## src/rtl/patch_reducer_scheduler_pkg.sv

```systemverilog
// Shared definitions for the patch reducer scheduler.
// Provides the ceiling-log2 helper used to size reducer IDs, FIFO pointers
// and occupancy counts, plus the default geometry of the pool.
package patch_reducer_scheduler_pkg;

  localparam int unsigned DEFAULT_N_REDUCER  = 4;
  localparam int unsigned DEFAULT_N_ROW_SIZE = 11;
  localparam int unsigned DEFAULT_FP_SIZE    = 32;

  // Smallest r with 2**r >= value; used at elaboration time only.
  function automatic int unsigned log2_ceil(input int unsigned value);
    int unsigned result;
    result = 0;
    while ((32'd1 << result) < value) begin
      result = result + 1;
    end
    return result;
  endfunction

endpackage

```

## src/rtl/patch_reducer_scheduler_order_fifo.sv

```systemverilog
// reducer_order_fifo: register-based synchronous FIFO that remembers the
// order in which patches were handed to reducers.
// Ports:
//   clk, reset          clock, asynchronous active-high reset
//   push, push_id/row   enqueue {reducer ID, start row}
//   pop                 dequeue the head entry (caller guarantees non-empty)
//   head_id, head_row   oldest entry
//   count               current occupancy (0..DEPTH)
module reducer_order_fifo
  import patch_reducer_scheduler_pkg::*;
#(
  parameter int unsigned DEPTH = DEFAULT_N_REDUCER,
  parameter int unsigned ID_W  = log2_ceil(DEFAULT_N_REDUCER),
  parameter int unsigned ROW_W = DEFAULT_N_ROW_SIZE
) (
  input  logic                             clk,
  input  logic                             reset,
  input  logic                             push,
  input  logic [ID_W-1:0]                  push_id,
  input  logic [ROW_W-1:0]                 push_row,
  input  logic                             pop,
  output logic [ID_W-1:0]                  head_id,
  output logic [ROW_W-1:0]                 head_row,
  output logic [log2_ceil(DEPTH+1)-1:0]    count
);

  localparam int unsigned PTR_W = log2_ceil(DEPTH);
  localparam int unsigned CNT_W = log2_ceil(DEPTH + 1);

  logic [ID_W-1:0]  id_mem  [DEPTH];
  logic [ROW_W-1:0] row_mem [DEPTH];
  logic [PTR_W-1:0] wr_ptr;
  logic [PTR_W-1:0] rd_ptr;

  // Pointer increment with explicit wrap so non-power-of-two depths work.
  function automatic logic [PTR_W-1:0] next_ptr(input logic [PTR_W-1:0] ptr);
    return (ptr == PTR_W'(DEPTH - 1)) ? '0 : ptr + PTR_W'(1);
  endfunction

  assign head_id  = id_mem[rd_ptr];
  assign head_row = row_mem[rd_ptr];

  // Storage, pointers and occupancy; push+pop together leave count unchanged.
  always_ff @(posedge clk or posedge reset) begin
    if (reset) begin
      wr_ptr <= '0;
      rd_ptr <= '0;
      count  <= '0;
      for (int i = 0; i < int'(DEPTH); i++) begin
        id_mem[i]  <= '0;
        row_mem[i] <= '0;
      end
    end else begin
      if (push) begin
        id_mem[wr_ptr]  <= push_id;
        row_mem[wr_ptr] <= push_row;
        wr_ptr          <= next_ptr(wr_ptr);
      end
      if (pop) begin
        rd_ptr <= next_ptr(rd_ptr);
      end
      case ({push, pop})
        2'b10:   count <= count + CNT_W'(1);
        2'b01:   count <= count - CNT_W'(1);
        default: count <= count;
      endcase
    end
  end

endmodule

```

## src/rtl/patch_reducer_scheduler.sv

```systemverilog
// patch_reducer_scheduler: hands patch requests to a pool of reducers and
// returns their sums strictly in request order.
// Ports:
//   dram_clk, reset                 clock, asynchronous active-high reset
//   patch_valid/start_row/ack       request in; ack is combinational
//   red_init, red_start_row         one-hot init pulse and row to a reducer
//   red_sum_rdy, red_sum            per-reducer finished flag and flat sums
//   red_sum_ack                     one-hot release pulse to a reducer
//   sum_valid/sum/sum_row/sum_ready result register toward the consumer
//   idle                            pool free and result register empty
module patch_reducer_scheduler
  import patch_reducer_scheduler_pkg::*;
#(
  parameter int unsigned N_REDUCER  = DEFAULT_N_REDUCER,
  parameter int unsigned N_ROW_SIZE = DEFAULT_N_ROW_SIZE,
  parameter int unsigned FP_SIZE    = DEFAULT_FP_SIZE
) (
  input  logic                           dram_clk,
  input  logic                           reset,
  input  logic                           patch_valid,
  input  logic [N_ROW_SIZE-1:0]          patch_start_row,
  output logic                           patch_ack,
  output logic [N_REDUCER-1:0]           red_init,
  output logic [N_ROW_SIZE-1:0]          red_start_row,
  input  logic [N_REDUCER-1:0]           red_sum_rdy,
  input  logic [N_REDUCER*FP_SIZE-1:0]   red_sum,
  output logic [N_REDUCER-1:0]           red_sum_ack,
  output logic                           sum_valid,
  output logic [FP_SIZE-1:0]             sum,
  output logic [N_ROW_SIZE-1:0]          sum_row,
  input  logic                           sum_ready,
  output logic                           idle
);

  localparam int unsigned ID_W  = log2_ceil(N_REDUCER);
  localparam int unsigned CNT_W = log2_ceil(N_REDUCER + 1);

  logic [N_REDUCER-1:0]  free;
  logic [ID_W-1:0]       alloc_id;
  logic [N_REDUCER-1:0]  alloc_mask;
  logic [N_REDUCER-1:0]  release_mask;
  logic [ID_W-1:0]       head_id;
  logic [N_ROW_SIZE-1:0] head_row;
  logic [CNT_W-1:0]      fifo_count;
  logic                  head_rdy;
  logic [FP_SIZE-1:0]    head_sum;
  logic                  capture;

  // Lowest-index set bit of the free mask.
  function automatic logic [ID_W-1:0] lowest_free(input logic [N_REDUCER-1:0] mask);
    logic [ID_W-1:0] id;
    id = '0;
    for (int i = int'(N_REDUCER) - 1; i >= 0; i--) begin
      if (mask[i]) id = ID_W'(i);
    end
    return id;
  endfunction

  // Allocation looks only at the pre-edge free mask, so a reducer being
  // released this cycle cannot be reassigned until the following cycle.
  assign patch_ack  = patch_valid && (free != '0) && !reset;
  assign alloc_id   = lowest_free(free);
  assign alloc_mask = patch_ack ? (N_REDUCER'(1) << alloc_id) : '0;

  // Only the FIFO head is ever examined; a ready non-head or free reducer waits.
  always_comb begin
    head_rdy = 1'b0;
    head_sum = '0;
    for (int i = 0; i < int'(N_REDUCER); i++) begin
      if (head_id == ID_W'(i)) begin
        head_rdy = red_sum_rdy[i];
        head_sum = red_sum[i*FP_SIZE +: FP_SIZE];
      end
    end
  end

  assign capture      = (fifo_count != '0) && head_rdy && (!sum_valid || sum_ready);
  assign release_mask = capture ? (N_REDUCER'(1) << head_id) : '0;
  assign idle         = (&free) && !sum_valid;

  reducer_order_fifo #(
    .DEPTH (N_REDUCER),
    .ID_W  (ID_W),
    .ROW_W (N_ROW_SIZE)
  ) u_order_fifo (
    .clk      (dram_clk),
    .reset    (reset),
    .push     (patch_ack),
    .push_id  (alloc_id),
    .push_row (patch_start_row),
    .pop      (capture),
    .head_id  (head_id),
    .head_row (head_row),
    .count    (fifo_count)
  );

  // Pool bookkeeping, one-cycle reducer pulses and the output register.
  always_ff @(posedge dram_clk or posedge reset) begin
    if (reset) begin
      free          <= '1;
      red_init      <= '0;
      red_sum_ack   <= '0;
      red_start_row <= '0;
      sum_valid     <= 1'b0;
      sum           <= '0;
      sum_row       <= '0;
    end else begin
      free        <= (free & ~alloc_mask) | release_mask;
      red_init    <= alloc_mask;
      red_sum_ack <= release_mask;
      if (patch_ack) begin
        red_start_row <= patch_start_row;
      end
      if (capture) begin
        sum       <= head_sum;
        sum_row   <= head_row;
        sum_valid <= 1'b1;
      end else if (sum_ready) begin
        sum_valid <= 1'b0;
      end
    end
  end

endmodule

```

## config.mk

```make
export PLATFORM = ihp-sg13g2
export DESIGN_NAME = patch_reducer_scheduler
export DESIGN_NICKNAME = d
export VERILOG_FILES = /design/src/rtl/patch_reducer_scheduler_pkg.sv /design/src/rtl/patch_reducer_scheduler_order_fifo.sv /design/src/rtl/patch_reducer_scheduler.sv
export SDC_FILE = /design/constraint.sdc
export NUM_CORES = 1
export LEC_CHECK = 0
export ABC_CLOCK_PERIOD_IN_PS = 2900
export BUFFER_PORTS_ARGS = -buffer_cell sg13g2_buf_1
export CAP_MARGIN = 20
export CELL_PAD_IN_SITES_DETAIL_PLACEMENT = 1
export CELL_PAD_IN_SITES_GLOBAL_PLACEMENT = 2
export CORE_ASPECT_RATIO = 1.2
export CORE_MARGIN = 20
export CORE_UTILIZATION = 25
export CTS_BUF_LIST = sg13g2_buf_16
export CTS_CLUSTER_DIAMETER = 150
export DETAILED_ROUTE_END_ITERATION = 10
export PLACE_DENSITY_LB_ADDON = 0.1
export SLEW_MARGIN = 20
export SYNTH_ARGS = -nofsm -noshare
export SYNTH_HDL_FRONTEND = slang
export SYNTH_SLANG_ARGS = --single-unit
export TNS_END_PERCENT = 50
```

## constraint.sdc

```tcl
create_clock -name dram_clk -period 2.9 [get_ports dram_clk]
set_input_delay 0.145 -clock dram_clk [delete_from_list [all_inputs] [get_ports dram_clk]]
set_output_delay 0.145 -clock dram_clk [all_outputs]
set_load 0.01 [all_outputs]
```

## ihp-sg13g2_excerpts/config.mk

```make
# Excerpt of ihp-sg13g2/config.mk
# The design's config.mk overrides what is set with ?=.
export DONT_USE_CELLS += \
sg13g2_lgcp_1 \
sg13g2_sighold \
sg13g2_slgcp_1 \
sg13g2_dfrbp_2
export IO_PLACER_V ?= Metal2
export IO_PLACER_H ?= Metal3
export CORE_MARGIN ?= 17.5
export PLACE_DENSITY ?= 0.65
export MIN_ROUTING_LAYER    ?= Metal2
export MAX_ROUTING_LAYER    ?= Metal5
```

## ihp-sg13g2_excerpts/tech.lef

```lef
# Excerpt of ihp-sg13g2/lef/sg13g2_tech.lef
LAYER Metal2
  TYPE ROUTING ;
  DIRECTION VERTICAL ;
  PITCH 0.48 ;
  WIDTH 0.20 ;
END Metal2
LAYER Metal3
  TYPE ROUTING ;
  DIRECTION HORIZONTAL ;
  PITCH 0.42 ;
  WIDTH 0.20 ;
END Metal3
LAYER Metal4
  TYPE ROUTING ;
  DIRECTION VERTICAL ;
  PITCH 0.48 ;
  WIDTH 0.20 ;
END Metal4
LAYER Metal5
  TYPE ROUTING ;
  DIRECTION HORIZONTAL ;
  PITCH 0.42 ;
  WIDTH 0.20 ;
END Metal5
# Excerpt of ihp-sg13g2/lef/sg13g2_stdcell.lef
SITE CoreSite
  CLASS CORE ;
  SIZE 0.48 BY 3.78 ;
END CoreSite
```

## ihp-sg13g2_excerpts/setRC.tcl

```tcl
# Excerpt of ihp-sg13g2/setRC.tcl
# kohm/um and pF/um, for estimates until the routed wires are extracted.
set_layer_rc -layer Metal2 -resistance 2.53519E-03 -capacitance 1.69121E-04
set_layer_rc -layer Metal3 -resistance 1.54329E-03 -capacitance 1.82832E-04
set_layer_rc -layer Metal4 -resistance 6.31424E-04 -capacitance 1.66454E-04
set_layer_rc -layer Metal5 -resistance 6.84051E-04 -capacitance 8.57431E-05
set_wire_rc -signal -resistance 2.07259E-03 -capacitance 1.73072E-04
set_wire_rc -clock -resistance 2.48603E-03 -capacitance 1.44812E-04
```

## ihp-sg13g2_excerpts/cells.lib

```liberty
/* Parts of the Liberty data used for synthesis and timing (excerpt, values as in the source).
   Cells: for some kinds of gate, the type with the most total area after synthesis of the first
   run. It also covers part of the worst setup path after synthesis of the first run. Delay tables
   are given for some arcs of that path. The other tables are samples, cut to their first index
   points. Other cells, attributes and tables are omitted. */
/* ihp-sg13g2/lib/sg13g2_stdcell_typ_1p20V_25C.lib */
library (sg13g2_stdcell_typ_1p20V_25C) {
  delay_model : table_lookup;
  capacitive_load_unit (1,pf);
  leakage_power_unit : "1pW";
  time_unit : "1ns";
  voltage_unit : "1V";
  nom_temperature : 25;
  nom_voltage : 1.2;
  operating_conditions (sg13g2_stdcell_typ_1p20V_25C) {
    process : 1;
    temperature : 25;
    voltage : 1.2;
  }
  power_lut_template (POWER_7x7ds1) {
    variable_1 : input_transition_time;
    variable_2 : total_output_net_capacitance;
  }
  lu_table_template (TIMING_DELAY_7x7ds1) {
    variable_1 : input_net_transition;
    variable_2 : total_output_net_capacitance;
  }
  power_lut_template (passive_POWER_7x1ds1) {
    variable_1 : input_transition_time;
  }
  cell (sg13g2_buf_8) {
    area : 23.5872;
    cell_leakage_power : 692.69;
    pin (X) {
      direction : "output";
      function : "A";
      max_capacitance : 2.4;
    }
    pin (A) {
      direction : "input";
      capacitance : 0.00856578;
    }
  }
  cell (sg13g2_dfrbpq_1) {
    area : 48.9888;
    cell_leakage_power : 510.516;
    pin (Q) {
      direction : "output";
      function : "IQ";
      max_capacitance : 0.3;
    }
    pin (CLK) {
      direction : "input";
      capacitance : 0.00276968;
      internal_power () {
        rise_power (passive_POWER_7x1ds1) {
          index_1 ("0.0186, 0.0966");
          values ( \
            "0.0110468, 0.0106605" \
          );
        }
      }
    }
    pin (D) {
      direction : "input";
      capacitance : 0.00141962;
    }
    pin (RESET_B) {
      direction : "input";
      capacitance : 0.00508666;
    }
    ff (IQ,IQN) {
      clear : "RESET_B'";
      clocked_on : "CLK";
      next_state : "D";
    }
  }
  cell (sg13g2_inv_1) {
    area : 5.4432;
    pin (Y) {
      direction : "output";
      function : "!(A)";
      max_capacitance : 0.3;
      timing () {
        related_pin : "A";
        timing_sense : negative_unate;
        timing_type : combinational;
        cell_rise (TIMING_DELAY_7x7ds1) {
          index_1 ("0.0186, 0.0966, 0.174, 0.3294, 0.6408, 1.263, 2.5074");
          index_2 ("0.001, 0.0234, 0.039, 0.0648, 0.108, 0.18, 0.3");
          values ( \
            "0.0205647, 0.0848969, 0.128137, 0.199515, 0.318905, 0.518173, 0.849492", \
            "0.0398334, 0.127379, 0.172342, 0.243951, 0.363448, 0.563548, 0.894211", \
            "0.0494593, 0.16103, 0.211237, 0.285953, 0.405855, 0.604919, 0.93662", \
            "0.06145, 0.213087, 0.276414, 0.363301, 0.491278, 0.693125, 1.02497", \
            "0.0755205, 0.288689, 0.374069, 0.487653, 0.64212, 0.86334, 1.20383", \
            "0.0904964, 0.386189, 0.508826, 0.663145, 0.869187, 1.1435, 1.52963", \
            "0.103076, 0.507299, 0.680755, 0.904929, 1.19043, 1.56201, 2.05537" \
          );
        }
      }
    }
    pin (A) {
      direction : "input";
      capacitance : 0.00286745;
    }
  }
  cell (sg13g2_mux2_1) {
    area : 18.144;
    cell_leakage_power : 246.339;
    pin (X) {
      direction : "output";
      function : "(!S*A0)+(S*A1)";
      max_capacitance : 0.3;
      internal_power () {
        related_pin : "S";
        rise_power (POWER_7x7ds1) {
          index_1 ("0.0186, 0.0966, 0.174");
          index_2 ("0.001, 0.0234");
          values ( \
            "0.00907677, 0.00945737", \
            "0.00898543, 0.00934673", \
            "0.00895423, 0.00924473" \
          );
        }
      }
    }
    pin (A0) {
      direction : "input";
      capacitance : 0.00278055;
    }
    pin (A1) {
      direction : "input";
      capacitance : 0.00288461;
    }
    pin (S) {
      direction : "input";
      capacitance : 0.00505031;
    }
  }
  cell (sg13g2_nand2_1) {
    area : 7.2576;
    pin (Y) {
      direction : "output";
      function : "!(A*B)";
      max_capacitance : 0.3;
      timing () {
        related_pin : "B";
        timing_sense : negative_unate;
        timing_type : combinational;
        cell_fall (TIMING_DELAY_7x7ds1) {
          index_1 ("0.0186, 0.0966, 0.174, 0.3294, 0.6408, 1.263, 2.5074");
          index_2 ("0.001, 0.0234, 0.039, 0.0648, 0.108, 0.18, 0.3");
          values ( \
            "0.0350609, 0.128175, 0.191859, 0.297118, 0.473446, 0.766725, 1.25585", \
            "0.0596944, 0.16506, 0.229528, 0.335047, 0.5114, 0.805367, 1.2942", \
            "0.0739712, 0.196359, 0.264002, 0.370969, 0.547623, 0.84148, 1.33094", \
            "0.0923331, 0.247586, 0.323694, 0.43819, 0.618674, 0.913244, 1.40263", \
            "0.116725, 0.327295, 0.421046, 0.55329, 0.750662, 1.05624, 1.54838", \
            "0.151386, 0.445147, 0.56843, 0.735453, 0.970356, 1.31214, 1.83084", \
            "0.202186, 0.606791, 0.781096, 1.00635, 1.30755, 1.72415, 2.31785" \
          );
        }
      }
    }
    pin (A) {
      direction : "input";
      capacitance : 0.00288593;
    }
    pin (B) {
      direction : "input";
      capacitance : 0.00297812;
    }
  }
  cell (sg13g2_nor3_1) {
    area : 9.072;
    pin (Y) {
      direction : "output";
      function : "!(A+B+C)";
      max_capacitance : 0.3;
      timing () {
        related_pin : "C";
        timing_sense : negative_unate;
        timing_type : combinational;
        cell_rise (TIMING_DELAY_7x7ds1) {
          index_1 ("0.0186, 0.0966, 0.174, 0.3294, 0.6408, 1.263, 2.5074");
          index_2 ("0.001, 0.0234, 0.039, 0.0648, 0.108, 0.18, 0.3");
          values ( \
            "0.05497, 0.255903, 0.392517, 0.618077, 0.995398, 1.62475, 2.67217", \
            "0.079928, 0.28532, 0.42247, 0.648649, 1.02742, 1.6559, 2.70405", \
            "0.0963977, 0.315647, 0.452484, 0.678887, 1.0568, 1.68655, 2.73439", \
            "0.11943, 0.375461, 0.516709, 0.74326, 1.12112, 1.75048, 2.79877", \
            "0.152682, 0.473243, 0.633798, 0.873176, 1.25466, 1.88333, 2.93113", \
            "0.200094, 0.611651, 0.809913, 1.09075, 1.50509, 2.14683, 3.19143", \
            "0.268871, 0.802406, 1.05985, 1.41127, 1.91209, 2.6306, 3.7215" \
          );
        }
      }
    }
    pin (A) {
      direction : "input";
      capacitance : 0.00301098;
    }
    pin (B) {
      direction : "input";
      capacitance : 0.00302226;
    }
    pin (C) {
      direction : "input";
      capacitance : 0.00289876;
    }
  }
  cell (sg13g2_nor3_2) {
    area : 16.3296;
    cell_leakage_power : 185.71;
    pin (Y) {
      direction : "output";
      function : "!(A+B+C)";
      max_capacitance : 0.6;
    }
    pin (A) {
      direction : "input";
      capacitance : 0.00575969;
    }
    pin (B) {
      direction : "input";
      capacitance : 0.0057518;
    }
    pin (C) {
      direction : "input";
      capacitance : 0.00557185;
    }
  }
}
```

# After elaboration in Yosys (flattened, before gate mapping)
# Index checks and enable logic that the tools add are counted.
# word_totals
regBits	126
input_bits	147
out_inout_bits	65
word_cells	85
# classes
reduce_logical	15
magnitude_cmp	3
add_sub_neg	4
n_mux	31
bitwise_logic	5
n_shift	2
eq_ne	7
# ops
op	n
$mux W32	4
$bwmux W44	1
$mux W11	3
$bmux W11 S2	1
$demux W11 S2	1
$mux W2	9
$eq A2 B2 Y1 const B	5
$bwmux W8	1
$mux W4	2
$shl A1 B2 Y4 const A	2
$ge A3 B3 Y1 const B	2
$logic_and A1 B1 Y1	6
$mux W1	6
$not A2 Y3	2
$pmux W3 S2	1
$add A2 B1 Y2 const B	2
$and A4 B4 Y4	1
$bmux W2 S2	1
$demux W2 S2	1
$eq A2 B1 Y1 const B	2
$not A4 Y4	1
$or A4 B4 Y4	1
$reduce_and A4 Y1	1
$reduce_bool A2 Y1	2
8 further kinds	9

# Longest topological paths before layout
# Gate-level depths: netlist of the first run.
# logic_depth
word_depth	13
ltp_mapped	9
depth_no_buf	6

# Hierarchy
# From an unflattened synthesis of the first run, not the netlist that was laid out.
# unflattened
hier_cells	365
hier_area_um2	10828.3
# modules_own_cells
module	seq_area_each_um2	cells_per_inst	area_each_um2	instances
patch_reducer_scheduler	3282.2	209	6087.3	1
reducer_order_fifo	2890.3	156	4741.0	1

# Worst setup path after synthesis of the first run
# Ideal clock, no wire load.
# synth_path
path_kind	input -> register
start	input port reset
end	register red_init[1]
required_ns	2.757
setup_time_ns	0.143
path_buffers	0
slack_ns	0.351
cell_stages	3
t_arrival_ns	2.406
cell_sequence	inv_1 -> nand2_1 -> nor3_1
# synth_between
elab_chain_len	3
# synth_lines
item	line	text
start: declaration	patch_reducer_scheduler.sv:19	input logic reset,
$logic_not A1 Y1 (no line)	n/a	
$logic_and A1 B1 Y1	patch_reducer_scheduler.sv:61	assign patch_ack = patch_valid && (free != '0) && !reset;
$mux W4	patch_reducer_scheduler.sv:63	assign alloc_mask = patch_ack ? (N_REDUCER'(1) << alloc_id) : '0;
net alloc_mask[1]	patch_reducer_scheduler.sv:40	logic [N_REDUCER-1:0] alloc_mask;
end signal: assignment	patch_reducer_scheduler.sv:109	red_init <= alloc_mask;
end: declaration	patch_reducer_scheduler.sv:23	output logic [N_REDUCER-1:0] red_init,
# The timed path passes the listed nets, and every way through them passes these cells.
# A chain may end at the register's enable or synchronous reset.

# Worst setup path after layout of the first run
# layout_path
start	register u_order_fifo.rd_ptr[0]
end	register sum[26]
# layout_between
elab_chain_len	11
word_cells_on_any_way	18
cone_classes	eq/ne: 3; mux: 11; bitwise: 1; reduce/logical: 3
# layout_lines
item	line	text
start: declaration	patch_reducer_scheduler_order_fifo.sv:33	logic [PTR_W-1:0] rd_ptr;
start signal: assignment	patch_reducer_scheduler_order_fifo.sv:60	rd_ptr <= next_ptr(rd_ptr);
$not A2 Y3 (not written as such) (*)	patch_reducer_scheduler_order_fifo.sv:40	assign head_id = id_mem[rd_ptr];
$bmux W2 S2 (*)	patch_reducer_scheduler_order_fifo.sv:40	
$mux W2 (not written as such) (*) (2 in series)	patch_reducer_scheduler_order_fifo.sv:40	
$logic_not A2 Y1	patch_reducer_scheduler.sv:70	if (head_id == ID_W'(i)) begin
$mux W1 (4 in series)	patch_reducer_scheduler.sv:70	
$logic_and A1 B1 Y1 (2 in series)	patch_reducer_scheduler.sv:77	assign capture = (fifo_count != '0) && head_rdy && (!sum_valid || sum_ready);
end signal: assignment	patch_reducer_scheduler.sv:115	sum <= head_sum;
end: declaration	patch_reducer_scheduler.sv:29	output logic [FP_SIZE-1:0] sum,
# Mark *: on every way between the ends. The rest lies on a longest branch, timed or not. The select of a mux whose other input is x is not followed.

# The excerpt's cells in the synthesized netlist of the first run
# synth_cell_usage
lib_cell	n	area_um2
dfrbpq_1	126	6172.6
mux2_1	108	1959.6
buf_8	7	165.1
nor3_2	5	81.6
inv_1	8	43.5
nand2_1	4	29.0
nor3_1	3	27.2
other types (20)	104	2358.7
total	365	10837.4

# Cell delays on the worst setup path before layout of the first run
# Ideal clock, no wire load.
# synth_path_start
path_kind	input -> register
port_arrival_ns	0.1450
# synth_arcs
lib_cell	pins	edge_in_out	input_transition_ns	output_load_pF	cell_delay_ns
inv_1	A->Y	fall->rise	0.0000	0.6453	1.7926
nand2_1	B->Y	rise->fall	2.5989	0.0087	0.3472
nor3_1	C->Y	fall->rise	0.3133	0.0014	0.1216
# synth_capture
t_arrival_ns	2.4065
required_ns	2.7570
slack_ns	0.3506

==> flow_metrics.py, run 1 <==
metrics = {
    "cts": {
        "clk_path_buf_depth": 3,
        "cts-resized-gates": 0,
        "cts_max_level": 5,
        "post-cts-setup-buffer-count": 0,
        "cts_root_buf": "buf_16",
        "cts_made_buffers": 49,
        "cts_sinks": 126,
        "clk_pin_slew_ps": 20,
        "cts_tree": "done",
        "holdBufCountCts": 0,
        "clk_latency_ps": 280,
    },
    "global_route": {
        "grt_max_degree": 17,
        "grt_usage": 0.0590,
        "grt_pass1_wl_um": 39200,
        "first_global_vias": 4648,
        "antenna_found_initial": 0,
        "overflow": 0,
    },
    "route": {
        "dr_wl_metal3_um": 13900,
        "wire_per_inst_um": 42.8,
        "drtIter0Drc": 164,
        "drt-metal2-wl_um": 13800,
        "viasPerCell": 6.11,
        "via_count": 3953,
        "remaining_drc_errors": 0,
        "dr.pass1.iters": 3,
        "antenna_left": 0,
        "wl_metal4_um": 30,
        "drt_wl_total_um": 27700,
    },
    "place": {
        "dp_cells": 596,
        "gp_congestion": 0.495,
        "io_buffer_count": 211,
        "hpwlAfterDp_um": 21900,
        "placed_area_mm2": 0.0123,
    },
    "pwr": {
        "p_total_mw": 9.84,
        "powerDensity_mw_per_mm2": 676,
        "power_leakage_nw": 1810,
        "ir_worst_vdd_mv": 8.21,
    },
    "worst_setup_path": {
        "cpPeakStageDelay_ps": 390,
        "critPathCaptureType": "flop",
        "path_class": "flop to flop",
        "cp_slowest_cell": "mux4_1",
        "path_cells": "buf_1, mux4_1, mux4_1, nand2_2, buf_1, buf_1, mux2_1",
        "cp_data_arrival_time_ps": 2090,
        "path_max_fanout": 8,
        "cp.required_ps": 3070,
        "critPathLaunchType": "flop",
        "critPathMostFrequentCell": "buf_1",
    },
    "logic_synthesis": {
        "synth-warning-count": 1,
        "synthesis.nets": 512,
        "synth-seq-cells": 126,
        "syn_area_mm2": 0.0108,
        "synth-seq-area-share": 0.570,
        "avgSynthCellArea_um2": 29.7,
        "synth_cell_types": 27,
        "syn-instance-count": 365,
    },
    "layout": {
        "drive_gt1_frac": 0.0912,
        "post-route-util": 0.344,
        "fin_nets": 794,
        "final_common_cell": "buf_1",
        "synthToLayoutAreaGrowth_pct": 34.4,
        "design_area_mm2": 0.0146,
        "stdcell_count": 647,
        "diodes": 0,
        "layout_common_cells": "buf_1, dfrbpq_1, mux2_1",
    },
    "run_status": {
        "status": "finished, violations left",
        "violations": "fanout limit",
    },
    "floorplan": {
        "die_h_um": 268,
        "nWellTaps": 0,
        "ios": 212,
        "die_w_um": 230,
        "dieArea_mm2": 0.0617,
        "row_count": 59,
        "start_util": 0.256,
        "core-area_mm2": 0.0423,
    },
    "timing": {
        "fmax_mhz": 518,
        "post-route-min-period_ps": 1930,
        "maxSlewViolCount": 0,
        "relSlewSlack": 0.805,
        "drv_fanout": 1,
        "worst_pin_slew_ps": 490,
        "finalSetupViolCount": 0,
        "tns_ps": 0,
        "finClkSkew_ps": 3.53,
        "post-route-period-util": 0.665,
        "rsz0062_at_grt": "no",
        "finalHoldViolations": 0,
    },
    "run": {
        "maxCapViolCount": 0,
    },
    "hold_path": {
        "holdCritPathClass": "primary input to flop",
    },
}
==> synthesized netlist by cell type (all sizes together) <==
cell,number,area [um^2]
nand3b,1,12.7
nand2b,1,9.07
and3,1,12.7
dfrbpq,126,6170
nand3,3,27.2
mux4,46,1750
o21ai,2,18.1
nand2,6,50.8
buf,28,392
xor2,2,29.0
xnor2,5,72.6
mux2,108,1960
inv,9,50.8
a21oi,7,63.5
nor4,1,10.9
nor2,6,43.5
nor2b,1,12.7
and2,3,27.2
nand4,1,10.9
nor3,8,109
==> flip-flops by register name, indices dropped and copies added, names as in the netlist <==
signal and count:
u_order_fifo.row_mem 44, sum 32, red_start_row 11, sum_row 11, u_order_fifo.id_mem 8, free 4, red_init 4, red_sum_ack 4
u_order_fifo.count 3, u_order_fifo.rd_ptr 2, u_order_fifo.wr_ptr 2, sum_valid 1
==> through the flow <==
step,hold WS [ps],setup slack (ps)
2_1_floorplan,226,351
5_1_grt,39.7,771
3_5_place_dp,272,812
4_1_cts,25.8,900
3_3_place_gp,266,816
6_report,43.9,971
==> layer usage <==
| layer | vias to the layer above | share of wire | global-route usage |
|---|---|---|---|
| Metal4 | 0 | 0.0011 | 0 |
| Metal3 | 4 | 0.50 | 0.104 |
| Metal1 | 2090 | - | - |
| Metal2 | 1859 | 0.50 | 0.134 |
| Metal5 | - | 0 | 0 |
==> area by class of cell <==
type                    instances  area [um^2]
fillers                      2789        27700
clock inverters                 2         10.9
clock buffers                  49         2220
multi-input cells             202         4220
flip-flops and latches        126         6170
repair buffers                259         1880
inverters                       9         50.8
==> power breakdown <==
part           internal [mW]  switching (mW)
Combinational           1.71            1.09
Sequential              3.50           0.298
Clock                   2.44           0.797
==> cell families after synthesis <==
logic type	after synthesis	share of synthesized area
flops	126	0.570
mux	154	0.343
xor+xnor	7	0.00938
buf+inv	37	0.0409
compound gates	9	0.00753
simple gates	32	0.0301
==> worst max-delay path, delay by kind of cell (launching register included) <==
| kind | cells | cell delay, ps |
|---|---|---|
| muxes | 3 | 800 |
| and+or+nand+nor | 1 | 80 |
| buffers and inverters | 3 | 740 |
| DFF | 1 | 190 |
==> path summary, 6_finish.rpt <==
check | slack [ps] | from | depth (start not counted) | to
hold / removal | 40 | sum_ready | 2 | sum_valid
max in group asynchronous | 1870 | reset | 6 | sum_row[10]
setup / recovery | 970 | u_order_fifo.rd_ptr[0] | 7 | sum[26]
setup reg to reg | 970 | u_order_fifo.rd_ptr[0] | 7 | sum[26]
hold reg to reg | 270 | u_order_fifo.count[2] | 1 | u_order_fifo.count[2]
min in group asynchronous | 160 | reset | 2 | free[1]
Power figures use the tool's default switching activity.
==> run 2: changes to the inputs <==
--- a/config.mk
+++ b/config.mk
@@ -5,7 +5,7 @@
 export SDC_FILE = /design/constraint.sdc
 export NUM_CORES = 1
 export LEC_CHECK = 0
-export ABC_CLOCK_PERIOD_IN_PS = 2900
+export ABC_CLOCK_PERIOD_IN_PS = 1600
 export BUFFER_PORTS_ARGS = -buffer_cell sg13g2_buf_1
 export CAP_MARGIN = 20
 export CELL_PAD_IN_SITES_DETAIL_PLACEMENT = 1
==> constraint.sdc (replaced) <==
create_clock -name dram_clk -period 1.6 [get_ports dram_clk]
set_input_delay 0.08 -clock dram_clk [delete_from_list [all_inputs] [get_ports dram_clk]]
set_output_delay 0.08 -clock dram_clk [all_outputs]
set_load 0.01 [all_outputs]
==> flow_metrics.py, run 2 (synthesized netlist as in run 1, its figures left out) <==
metrics = {
    "layout": {
        "synthToLayoutAreaGrowth_pct": 36.5,
        "final_common_cell": "buf_1",
        "layout_common_cells": "buf_1, dfrbpq_1, mux2_1",
        "fill_cells": 2760,
        "largest_register_ffs": 44,
        "drive_gt1_frac": 0.109,
        "regMostFlops": "u_order_fifo.row_mem",
        "fin_nets": 814,
        "reg_top3": "u_order_fifo.row_mem (44), sum (32)",
        "diodes": 0,
    },
    "route": {
        "drtIter0Drc": 126,
        "drt-metal2-wl_um": 13500,
        "dr_wl_metal3_um": 13700,
        "viasPerCell": 6.06,
        "wl_metal4_um": 73,
        "antenna_left": 0,
        "dr.pass1.iters": 6,
        "wire_per_inst_um": 41.0,
        "via_count": 4044,
        "remaining_drc_errors": 0,
        "drt_wl_total_um": 27300,
    },
    "place": {
        "io_buffer_count": 211,
        "hpwlAfterDp_um": 21600,
        "place_ws_ps": 64.0,
        "gp_congestion": 0.492,
    },
    "timing": {
        "tns_ps": 0,
        "setup_slack_ps": 94.1,
        "finalSetupViolCount": 0,
        "worst_pin_slew_ps": 476,
        "rsz0062_at_grt": "no",
        "drv_fanout": 1,
        "relSlewSlack": 0.810,
        "fmax_mhz": 664,
        "maxSlewViolCount": 0,
        "post-route-period-util": 0.941,
        "finalHoldViolations": 0,
        "finClkSkew_ps": 4.08,
        "post-route-min-period_ps": 1510,
    },
    "run_status": {
        "status": "finished, violations left",
        "violations": "fanout limit",
    },
    "global_route": {
        "grt_max_degree": 17,
        "antenna_found_initial": 0,
        "grt_pass1_wl_um": 39300,
        "overflow": 0,
        "grt_usage": 0.0583,
        "first_global_vias": 4806,
    },
    "pwr": {
        "powerDensity_mw_per_mm2": 1220,
        "power_leakage_nw": 1800,
        "ir_worst_vdd_mv": 10.1,
        "p_total_mw": 18.0,
    },
    "cts": {
        "clk_path_buf_depth": 3,
        "post-cts-setup-buffer-count": 0,
        "clk_pin_slew_ps": 20,
        "cts_max_level": 5,
        "cts_sinks": 126,
        "clk_latency_ps": 280,
        "cts_root_buf": "buf_16",
        "cts_tree": "done",
        "cts_made_buffers": 49,
    },
    "worst_setup_path": {
        "r2r_slack_ps": 90,
        "cp.required_ps": 1760,
        "cpPeakStageDelay_ps": 290,
        "cpLargestDelayFamily": "multiplexers",
        "critPathLaunchType": "flop",
        "cp_data_arrival_time_ps": 1670,
        "path_class": "flop to flop",
        "cp_slowest_cell": "mux4_1",
        "path_cells": "mux4_1, buf_1, buf_2, mux4_1, mux2_1",
        "worst-path-buf-inv": 2,
        "critPathMostFrequentCell": "mux4_1",
        "critPathCaptureType": "flop",
        "path_max_fanout": 8,
    },
    "floorplan": {
        "dieArea_mm2": 0.0617,
        "ios": 212,
        "die_h_um": 268,
        "row_count": 59,
        "core-area_mm2": 0.0423,
        "die_w_um": 230,
        "nWellTaps": 0,
        "start_util": 0.256,
    },
    "run": {
        "maxCapViolCount": 0,
    },
    "hold_path": {
        "holdCritPathClass": "primary input to flop",
    },
}
-- run 2: changes by cell type in the layout (fill, tap and decap cells not counted), sizes merged --
cell,change
dlygate4sd3,+2
buf,+18
-- run 2: worst paths after layout --
| check | endpoint | cells after the start | start |
|---|---|---|---|
| worst min register to register | u_order_fifo.count[2] | 1 | u_order_fifo.count[2] |
| max in group asynchronous | u_order_fifo.id_mem[0] | 4 | reset |
| min in group asynchronous | free[1] | 3 | reset |
| worst max register to register | sum[23] | 5 | u_order_fifo.rd_ptr[0] |
| worst max-delay path | sum[23] | 5 | u_order_fifo.rd_ptr[0] |
| worst min-delay path | red_start_row[0] | 2 | patch_start_row[0] |
-- run 2: repair_timing --
action                                 CTS  global route
endpoints found under the hold margin    3             0
setup endpoints to repair                0             4
hold buffers                             2             0
resized for setup                        0             1
-- run 2: layer usage --
metal | vias up | part of all wire | track usage
Metal1 | 2127 | - | -
Metal4 | 0 | 0.0027 | 0
Metal2 | 1902 | 0.50 | 0.133
Metal3 | 15 | 0.50 | 0.103
Metal5 | - | 0 | 0
-- run 2: per-stage QoR --
step,std cells,util,area [um^2],hold slack [ps]
after detailed placement,614,0.296,12500,272
after global placement,614,0.296,12500,265
final,667,0.350,14800,50.0
after CTS,667,0.350,14800,18.9
after global routing,667,0.350,14800,29.3
after floorplan,365,-,10800,161
-- run 2: cell type report --
class	instances	area, um^2	area share
clock buffer	49	2220	0.150
timing repair buffer	279	2110	0.143
multi-input combinational	202	4220	0.285
inverter	9	52.6	0.00356
clock inverter	2	10.9	0.000736
sequential	126	6170	0.417
-- run 2: power breakdown --
part	total (mW)	switching (mW)	internal, mW
combinational	5.23	2.00	3.23
clock	5.88	1.44	4.43
sequential	6.88	0.533	6.35
==> run 3: changes to the inputs <==
--- a/config.mk
+++ b/config.mk
@@ -12,12 +12,12 @@
 export CELL_PAD_IN_SITES_GLOBAL_PLACEMENT = 2
 export CORE_ASPECT_RATIO = 1.2
 export CORE_MARGIN = 20
-export CORE_UTILIZATION = 25
+export CORE_UTILIZATION = 34
 export CTS_BUF_LIST = sg13g2_buf_16
 export CTS_CLUSTER_DIAMETER = 150
 export DETAILED_ROUTE_END_ITERATION = 10
 export PLACE_DENSITY_LB_ADDON = 0.1
-export SLEW_MARGIN = 20
+export SLEW_MARGIN = 10
 export SYNTH_ARGS = -nofsm -noshare
 export SYNTH_HDL_FRONTEND = slang
 export SYNTH_SLANG_ARGS = --single-unit
==> flow_metrics.py, run 3 (synthesized netlist as in run 1, its figures left out) <==
metrics = {
    "layout": {
        "regMostFlops": "u_order_fifo.row_mem",
        "design_area_mm2": 0.0147,
        "reg_top3": "u_order_fifo.row_mem (44), sum (32)",
        "diodes": 0,
        "drive_gt1_frac": 0.108,
        "layout_common_cells": "buf_1, dfrbpq_1, mux2_1",
        "synthToLayoutAreaGrowth_pct": 35.8,
        "fin_nets": 805,
        "final_common_cell": "buf_1",
        "largest_register_ffs": 44,
    },
    "hold_path": {
        "whs_endpoint": "u_order_fifo.row_mem[40]",
        "min_path_cells": 2,
        "holdCritPathClass": "primary input to flop",
        "min_from": "patch_start_row[7]",
    },
    "route": {
        "viasPerCell": 6.21,
        "remaining_drc_errors": 0,
        "via_count": 4088,
        "drtIter0Drc": 125,
        "top_layer": "Metal4",
        "dr_wl_metal3_um": 12900,
        "drt-metal2-wl_um": 12900,
        "wire_per_inst_um": 39.6,
        "wl_metal4_um": 262,
        "dr.pass1.iters": 5,
        "drt_wl_total_um": 26100,
        "antenna_left": 0,
    },
    "worst_setup_path": {
        "ff2ff_path_depth": 5,
        "critPathCaptureType": "flop",
        "r2r_end": "sum[0]",
        "reg2reg_from": "u_order_fifo.rd_ptr[0]",
        "cp.required_ps": 1760,
        "path_class": "flop to flop",
        "cp_data_arrival_time_ps": 1650,
        "critPathLaunchType": "flop",
        "path_max_fanout": 8,
        "r2r_slack_ps": 110,
    },
    "cts": {
        "clk_latency_ps": 280,
        "cts_root_buf": "buf_16",
        "cts_made_buffers": 49,
        "clk_path_buf_depth": 3,
        "post-cts-setup-buffer-count": 0,
        "cts_tree": "done",
        "cts_sinks": 126,
        "cts_max_level": 5,
        "clk_pin_slew_ps": 20,
    },
    "timing": {
        "fmax_mhz": 673,
        "finalHoldViolations": 0,
        "maxSlewViolCount": 0,
        "rsz0062_at_grt": "no",
        "post-route-period-util": 0.929,
        "finClkSkew_ps": 4.95,
        "worst_pin_slew_ps": 337,
        "post-route-min-period_ps": 1490,
        "tns_ps": 0,
        "drv_fanout": 1,
        "finalSetupViolCount": 0,
        "relSlewSlack": 0.866,
    },
    "pwr": {
        "ir_worst_vdd_mv": 7.47,
        "power_leakage_nw": 1120,
        "powerDensity_mw_per_mm2": 1220,
    },
    "floorplan": {
        "dieArea_mm2": 0.0478,
        "core-area_mm2": 0.0314,
        "die_w_um": 203,
        "start_util": 0.345,
        "row_count": 51,
        "die_h_um": 236,
        "nWellTaps": 0,
        "ios": 212,
    },
    "global_route": {
        "grt_usage": 0.0741,
        "grt_pass1_wl_um": 38700,
        "grt_max_degree": 17,
        "first_global_vias": 4674,
        "overflow": 0,
        "antenna_found_initial": 0,
    },
    "run_status": {
        "status": "finished, violations left",
        "violations": "fanout limit",
    },
    "place": {
        "hpwlAfterDp_um": 20600,
        "placed_area_mm2": 0.0124,
        "gp_congestion": 0.603,
        "io_buffer_count": 211,
    },
    "run": {
        "maxCapViolCount": 0,
    },
}
==> run 3: critical path, cell delays in order, from the launching register on <==
cell      delay [ps]
dfrbpq_1         210
mux4_1           260
buf_1            300
buf_1            290
mux4_1           190
mux2_1           110
==> run 3: layout make-up <==
cell class,instances,area [um^2]
clock buffers,49,2220
clock inverters,2,10.9
fillers,1903,16700
inverters,9,52.6
multi-input cells,202,4220
flip-flops and latches,126,6170
repair buffers,270,2040
==> run 3: repair_timing <==
action / in CTS / in global routing
hold buffers: 2 / 0
gates resized for setup: 0 / 1
hold endpoints to repair: 3 / 0
setup endpoints to repair: 0 / 4
==> run 3: where the power goes <==
group	switching, mW	internal [mW]
logic	1.96	3.20
registers	0.534	6.35
clock network	1.42	4.43
total	3.91	14.0
==> run 3: worst max path at each step <==
stage,start,end,slack (ps),cells after the start
after global routing,u_order_fifo.rd_ptr[0],sum[0],7,5
after detailed placement,u_order_fifo.rd_ptr[0],sum[30],60,5
after global placement,u_order_fifo.rd_ptr[0],sum[0],120,5
after CTS,u_order_fifo.rd_ptr[0],sum[30],60,5
final,u_order_fifo.rd_ptr[0],sum[0],110,5
after floorplan,reset,red_init[1],120,3
==> run 3: layer usage <==
layer	vias up	track usage
Metal2	1951	0.172
Metal1	2108	-
Metal5	-	0
Metal4	0	0.000280
Metal3	29	0.129
==> run 3: metrics by stage <==
stage	total power, mW	hold WS [ps]	util	std cells	setup slack [ps]
after floorplan	11.0	161	-	365	121
after global placement	12.1	270	0.397	605	124
after detailed placement	12.1	271	0.397	605	61.9
after CTS	18.1	13.5	0.469	658	63.6
after global routing	18.7	26.5	0.469	658	7.00
final	17.9	44.2	0.469	658	113
